`config.mk`:
```
export PLATFORM = ihp-sg13g2
export DESIGN_NAME = pll_dyn_ctrl
export DESIGN_NICKNAME = d
export VERILOG_FILES = /design/src/rtl/pll_dyn_ctrl.sv
export SDC_FILE = /design/constraint.sdc
export NUM_CORES = 1
export LEC_CHECK = 0
export BUFFER_PORTS_ARGS = -buffer_cell sg13g2_buf_4
export CORE_AREA = 20 20 115 118
export CTS_BUF_LIST = sg13g2_buf_4
export DETAILED_ROUTE_END_ITERATION = 16
export DIE_AREA = 0 0 135 138
export GPL_TIMING_DRIVEN = 0
export MAX_ROUTING_LAYER = Metal4
export SKIP_LAST_GASP = 1
export SLEW_MARGIN = 20
export SYNTH_ARGS = -nofsm -noshare
export SYNTH_HDL_FRONTEND = slang
export SYNTH_SLANG_ARGS = --single-unit
```
`constraint.sdc`:
```
create_clock -name clk -period 2.8 [get_ports clk]
set_input_delay 0.56 -clock clk [delete_from_list [all_inputs] [get_ports clk]]
set_output_delay 0.56 -clock clk [all_outputs]
set_load 0.02 [all_outputs]
```
`src/rtl/pll_dyn_ctrl.sv`:
```
// rtl/pll_dyn_ctrl.sv - EHXPLLL dynamic phase-shift sequencer with filtered lock and sticky errors
module pll_dyn_ctrl #(
    parameter int CHANNELS     = 4,
    parameter int STEP_WIDTH   = 8,
    parameter int LOCK_FILTER  = 1024,
    parameter int PULSE_CYCLES = 4
) (
    input  logic                  clk,
    input  logic                  resetn,
    input  logic                  pll_lock_in,
    input  logic                  cmd_valid,
    output logic                  cmd_ready,
    input  logic [1:0]            cmd_channel,
    input  logic                  cmd_dir,
    input  logic [STEP_WIDTH-1:0] cmd_steps,
    output logic [1:0]            phasesel,
    output logic                  phasedir,
    output logic                  phasestep,
    output logic                  phaseloadreg,
    output logic                  locked_stable,
    output logic                  busy,
    output logic                  err_lock_lost,
    output logic                  err_bad_channel,
    input  logic                  err_clear
);
    localparam int LW = $clog2(LOCK_FILTER + 1);
    localparam int PW = $clog2(PULSE_CYCLES + 1);
    localparam logic [LW-1:0] LOCK_MAX = LW'(LOCK_FILTER);
    localparam logic [PW-1:0] PHASE_LAST = PW'(PULSE_CYCLES - 1);
    localparam logic [STEP_WIDTH-1:0] LAST_STEP = STEP_WIDTH'(1);

    typedef enum logic [2:0] {S_IDLE, S_SETUP, S_STEP_LO, S_STEP_HI, S_SETTLE} state_t;

    logic                  r_sync1;
    logic                  r_sync2;
    logic [LW-1:0]         r_lock_cnt;
    state_t                r_state;
    logic [PW-1:0]         r_pcnt;
    logic [STEP_WIDTH-1:0] r_remain;
    logic [1:0]            r_sel;
    logic                  r_dir;
    logic                  r_step;
    logic                  r_busy;
    logic                  r_err_lock;
    logic                  r_err_bad;

    logic                  w_locked;
    logic                  w_accept;
    logic                  w_bad_chan;
    logic                  w_phase_done;
    logic                  w_lock_lost;
    logic [31:0]           w_chan_ext;

    assign w_locked     = (r_lock_cnt == LOCK_MAX);
    assign w_accept     = cmd_valid & cmd_ready;
    assign w_chan_ext   = {30'd0, cmd_channel};
    assign w_bad_chan   = (w_chan_ext >= 32'(CHANNELS));
    assign w_phase_done = (r_pcnt == PHASE_LAST);
    assign w_lock_lost  = (r_state != S_IDLE) && !w_locked;

    always_ff @(posedge clk or negedge resetn) begin
        if (!resetn) begin
            r_sync1    <= 1'b0;
            r_sync2    <= 1'b0;
            r_lock_cnt <= '0;
        end else begin
            r_sync1 <= pll_lock_in;
            r_sync2 <= r_sync1;
            if (!r_sync2) begin
                r_lock_cnt <= '0;
            end else if (!w_locked) begin
                r_lock_cnt <= r_lock_cnt + 1'b1;
            end
        end
    end

    // phasestep and busy are registered with the state so the PLL never sees decode glitches
    always_ff @(posedge clk or negedge resetn) begin
        if (!resetn) begin
            r_state  <= S_IDLE;
            r_pcnt   <= '0;
            r_remain <= '0;
            r_sel    <= 2'd0;
            r_dir    <= 1'b1;
            r_step   <= 1'b1;
            r_busy   <= 1'b0;
        end else if (r_state == S_IDLE) begin
            r_pcnt <= '0;
            if (w_accept) begin
                r_sel    <= cmd_channel;
                r_dir    <= cmd_dir;
                r_remain <= cmd_steps;
                if (!w_bad_chan && (cmd_steps != '0)) begin
                    r_state <= S_SETUP;
                    r_busy  <= 1'b1;
                end
            end
        end else if (w_lock_lost) begin
            r_state  <= S_IDLE;
            r_busy   <= 1'b0;
            r_step   <= 1'b1;
            r_remain <= '0;
            r_pcnt   <= '0;
        end else if (!w_phase_done) begin
            r_pcnt <= r_pcnt + 1'b1;
        end else begin
            r_pcnt <= '0;
            case (r_state)
                S_SETUP: begin
                    r_state <= S_STEP_LO;
                    r_step  <= 1'b0;
                end
                S_STEP_LO: begin
                    r_state <= S_STEP_HI;
                    r_step  <= 1'b1;
                end
                S_STEP_HI: begin
                    r_remain <= r_remain - 1'b1;
                    if (r_remain != LAST_STEP) begin
                        r_state <= S_STEP_LO;
                        r_step  <= 1'b0;
                    end else begin
                        r_state <= S_SETTLE;
                    end
                end
                default: begin
                    r_state <= S_IDLE;
                    r_busy  <= 1'b0;
                end
            endcase
        end
    end

    // a set event in the same cycle as err_clear leaves the flag set
    always_ff @(posedge clk or negedge resetn) begin
        if (!resetn) begin
            r_err_lock <= 1'b0;
            r_err_bad  <= 1'b0;
        end else begin
            if (w_lock_lost) begin
                r_err_lock <= 1'b1;
            end else if (err_clear) begin
                r_err_lock <= 1'b0;
            end
            if (w_accept && w_bad_chan) begin
                r_err_bad <= 1'b1;
            end else if (err_clear) begin
                r_err_bad <= 1'b0;
            end
        end
    end

    assign cmd_ready       = (r_state == S_IDLE) && w_locked;
    assign phasesel        = r_sel;
    assign phasedir        = r_dir;
    assign phasestep       = r_step;
    assign phaseloadreg    = 1'b1;
    assign locked_stable   = w_locked;
    assign busy            = r_busy;
    assign err_lock_lost   = r_err_lock;
    assign err_bad_channel = r_err_bad;
endmodule

```
==> flow_summary_export.csv <==
group,metric,value,unit
detailed_routing,final_antenna_net_count,0,
power_and_ir_drop,power.static_leakage,0.347,uW
sta,period_needed,1.95,ns
detailed_routing,firstDrtPassIters,4,
yosys,synth_mux_area_share,2.40,%
sta,finClkSkew,0.00305,ns
yosys,ys_seq_area_share,53.4,%
clock_network,cts_sinks,33,
sta,setup_tns,0,ns
floorplanning,fp.dieH,138,um
detailed_routing,drt_iter0_drc,62,
finish,num_antenna_cells,0,
run,max_cap_violations,0,
power_and_ir_drop,ir_drop,0.00182,V
power_and_ir_drop,powerDensity,255,nW/um^2
yosys,synth_area_per_cell,16.8,sq um
finish,final-seq-area,1620,sq um
hold_path,hold_class,"flop to flop",
power_and_ir_drop,power,917,uW
critical_path,required,2.24,ns
finish,nNetsFinal,239,
yosys,yosys.area_share.simple,22.9,%
placed_design,dp_hpwl,4050,um
global_routing,grtUsageTotal,5.96,%
clock_network,clock_latency,0.22,ns
critical_path,crit_path_max_incr_delay,0.23,ns
critical_path,crit_fanout,8,
yosys,synth-seq-cells,33,
sta,fmax,512,MHz
finish,drive_above_1_share,16.7,%
detailed_routing,vias,1348,
sta,tightestPinTransition,0.328,ns
placed_design,place_ws,1.03,ns
clock_network,clock_path_buffers,2,
yosys,synth_fp_nets,196,
floorplanning,n_tap_cell,0,
floorplanning,io-pin-count,26,
critical_path,endpoint_kind,"output pin",
global_routing,grt_overflow,0,
floorplanning,core_area,8940,sq um
yosys,syn_inst,180,
finish,area_growth,18.7,%
clock_network,htree_levels,3,
clock_network,tritoncts,"built",
clock_network,post-cts-setup-buffer-count,0,
yosys,netlist_area,3030,sq um
detailed_routing,drt-vias-per-instance,5.91,
critical_path,crit_chain,"nor4_2 -> nand4_1 -> buf_1 -> buf_1 -> nor2_1 -> buf_4",
yosys,synth_comb_area_leader,"simple AND/OR/NAND/NOR gates",
global_routing,grt_start_max_net_pins,9,
sta,rsz0062_at_grt,"false",
floorplanning,die_w,135,um
sta,drv_fanout,0,
sta,finalMaxSlewViolations,0,
critical_path,worst_path_most_repeated_cell,"buf_1",
outcome,status,"complete, no violations",
clock_network,cts_root_buf,"buf_4",
yosys,synth_ff_type,"dfrbpq_1",
placed_design,portBuffers,23,
detailed_routing,routedWlPerCell,23.3,um
finish,multi_input_area,1260,sq um
clock_network,cts.clk_slew.worst_paths,0.04,ns
clock_network,cts_resized,0,
sta,slew_headroom,86.9,%
critical_path,start_kind,"flop",
placed_design,routabilityCongestion,0.602,
yosys,synth_compound_area_share,10.2,%
sta,hold_viol_final,0,
sta,layout_worst_path_cycle_share,69.7,%
yosys,synth_xor_area_share,6.23,%
critical_path,path_class,"flop to output pin",
clock_network,cts_hold_buf,0,
yosys,yosysUniqueCellTypes,28,
floorplanning,die_area,18600,sq um
critical_path,critPathSlowestCell,"dfrbpq_1",
global_routing,grt_pass1_vias,1457,
detailed_routing,totalWireLength,5320,um
finish,fillers,580,
sta,worst_slack,0.847,ns
floorplanning,core.rowCount,25,
detailed_routing,drc,0,
global_routing,antenna_found_initial,0,
critical_path,worstPathArrival,1.39,ns
global_routing,grt_pass1_wl,8640,um
clock_network,cts_buffers,9,
sta,setup-violations-final,0,
floorplanning,initial_utilization,33.9,%
yosys,yosysWarnings,1,
critical path, delay by kind of cell, from the launching register on:
kind / cells / cell delay, ns
buf+inv: 3 / 0.43
simple gates: 3 / 0.51
flops: 1 / 0.23
cell usage in the layout (no fill, tap or decap):
master    instances
a21oi_1           8
buf_1            14
o21ai_1          18
nand3_1           7
inv_1            15
nor4_1            8
tiehi             1
nor2_1           31
and2_1            4
nor3_1            6
nand2_1          13
a221oi_1          1
a21o_1            3
mux2_1            4
xor2_1            6
buf_8             1
buf_2             1
nand2b_1          2
buf_4            33
and4_1            1
nand4_1           4
nor4_2            2
and3_1            1
a22oi_1           2
xnor2_1           7
tielo             1
dfrbpq_1         33
inv_2             1
registers in the layout (all words and copies together) (netlist names):
| register | count |
|---|---|
| r_sync1 | 1 |
| r_pcnt | 3 |
| phasedir | 1 |
| phasesel | 2 |
| r_remain | 8 |
| busy | 1 |
| err_lock_lost | 1 |
| phasestep | 1 |
| r_state | 3 |
| r_lock_cnt | 11 |
| r_sync2 | 1 |
stage by stage:
stage                     hold slack (ns)  utilization (%)  cells  area (sq um)
after floorplan                     0.184                -    180          3030
after global placement              0.185             37.6    203          3360
after detailed placement            0.186             38.4    212          3430
after CTS                           0.198             40.3    228          3600
after global routing                0.205             40.3    228          3600
final                               0.196             40.3    228          3600
power breakdown:
| part | switching, uW | internal, uW | total [uW] |
|---|---|---|---|
| Clock | 117 | 125 | 242 |
| Combinational | 15.1 | 16.1 | 31.2 |
| Sequential | 3.32 | 640 | 644 |
area by class of cell:
type	instances	share of cell area, %
Tie cell	2	0.403
Sequential cell	33	44.9
Timing Repair Buffer	32	11.1
Clock inverter	7	1.06
Multi-Input combinational cell	128	35.1
Clock buffer	9	3.63
Buffer	8	2.32
Inverter	9	1.41
worst paths after layout:
kind | startpoint | end | slack [ns] | cells after the start
setup / recovery | r_lock_cnt[0]$_DFFE_PN0P_ | cmd_ready | 0.85 | 6
hold reg to reg | r_sync1$_DFF_PN0_ | r_sync2$_DFF_PN0_ | 0.20 | 0
min in group asynchronous | resetn | r_lock_cnt[7]$_DFFE_PN0P_ | 0.69 | 2
hold / removal | r_sync1$_DFF_PN0_ | r_sync2$_DFF_PN0_ | 0.20 | 0
max in group asynchronous | resetn | r_lock_cnt[8]$_DFFE_PN0P_ | 1.54 | 4
setup reg to reg | r_lock_cnt[0]$_DFFE_PN0P_ | r_remain[0]$_DFFE_PN0P_ | 1.01 | 11
routing by layer:
layer   global-route usage (%)  up-vias  wire [um]
Metal1                       -      732          -
Metal2                    10.2      604       2610
Metal3                    7.27       12       2640
Metal4                       0        0         66
Metal5                       -        -          0
logic make-up (layout without fill, tap and decap cells):
kind of cell / Yosys count / count (layout)
buffers and inverters: 17 / 65
xor gates and xnor gates: 13 / 13
and+or+nand+nor: 79 / 79
DFF: 33 / 33
muxes: 4 / 4
AOI/OAI and AO/OA: 32 / 32
other: 2 / 2
synthesized netlist by cell type, types with 5 or more instances:
cell type  instances  area share [%]
nand3_1            7             2.1
nor4_1             8             2.9
a21oi_1            8             2.4
dfrbpq_1          33              53
nand2_1           13             3.1
xnor2_1            7             3.4
xor2_1             6             2.9
inv_1              8             1.4
o21ai_1           18             5.4
nor3_1             6             1.8
buf_1              5             1.2
nor2_1            31             7.4
Note: power is estimated with default switching activity, not from simulation.
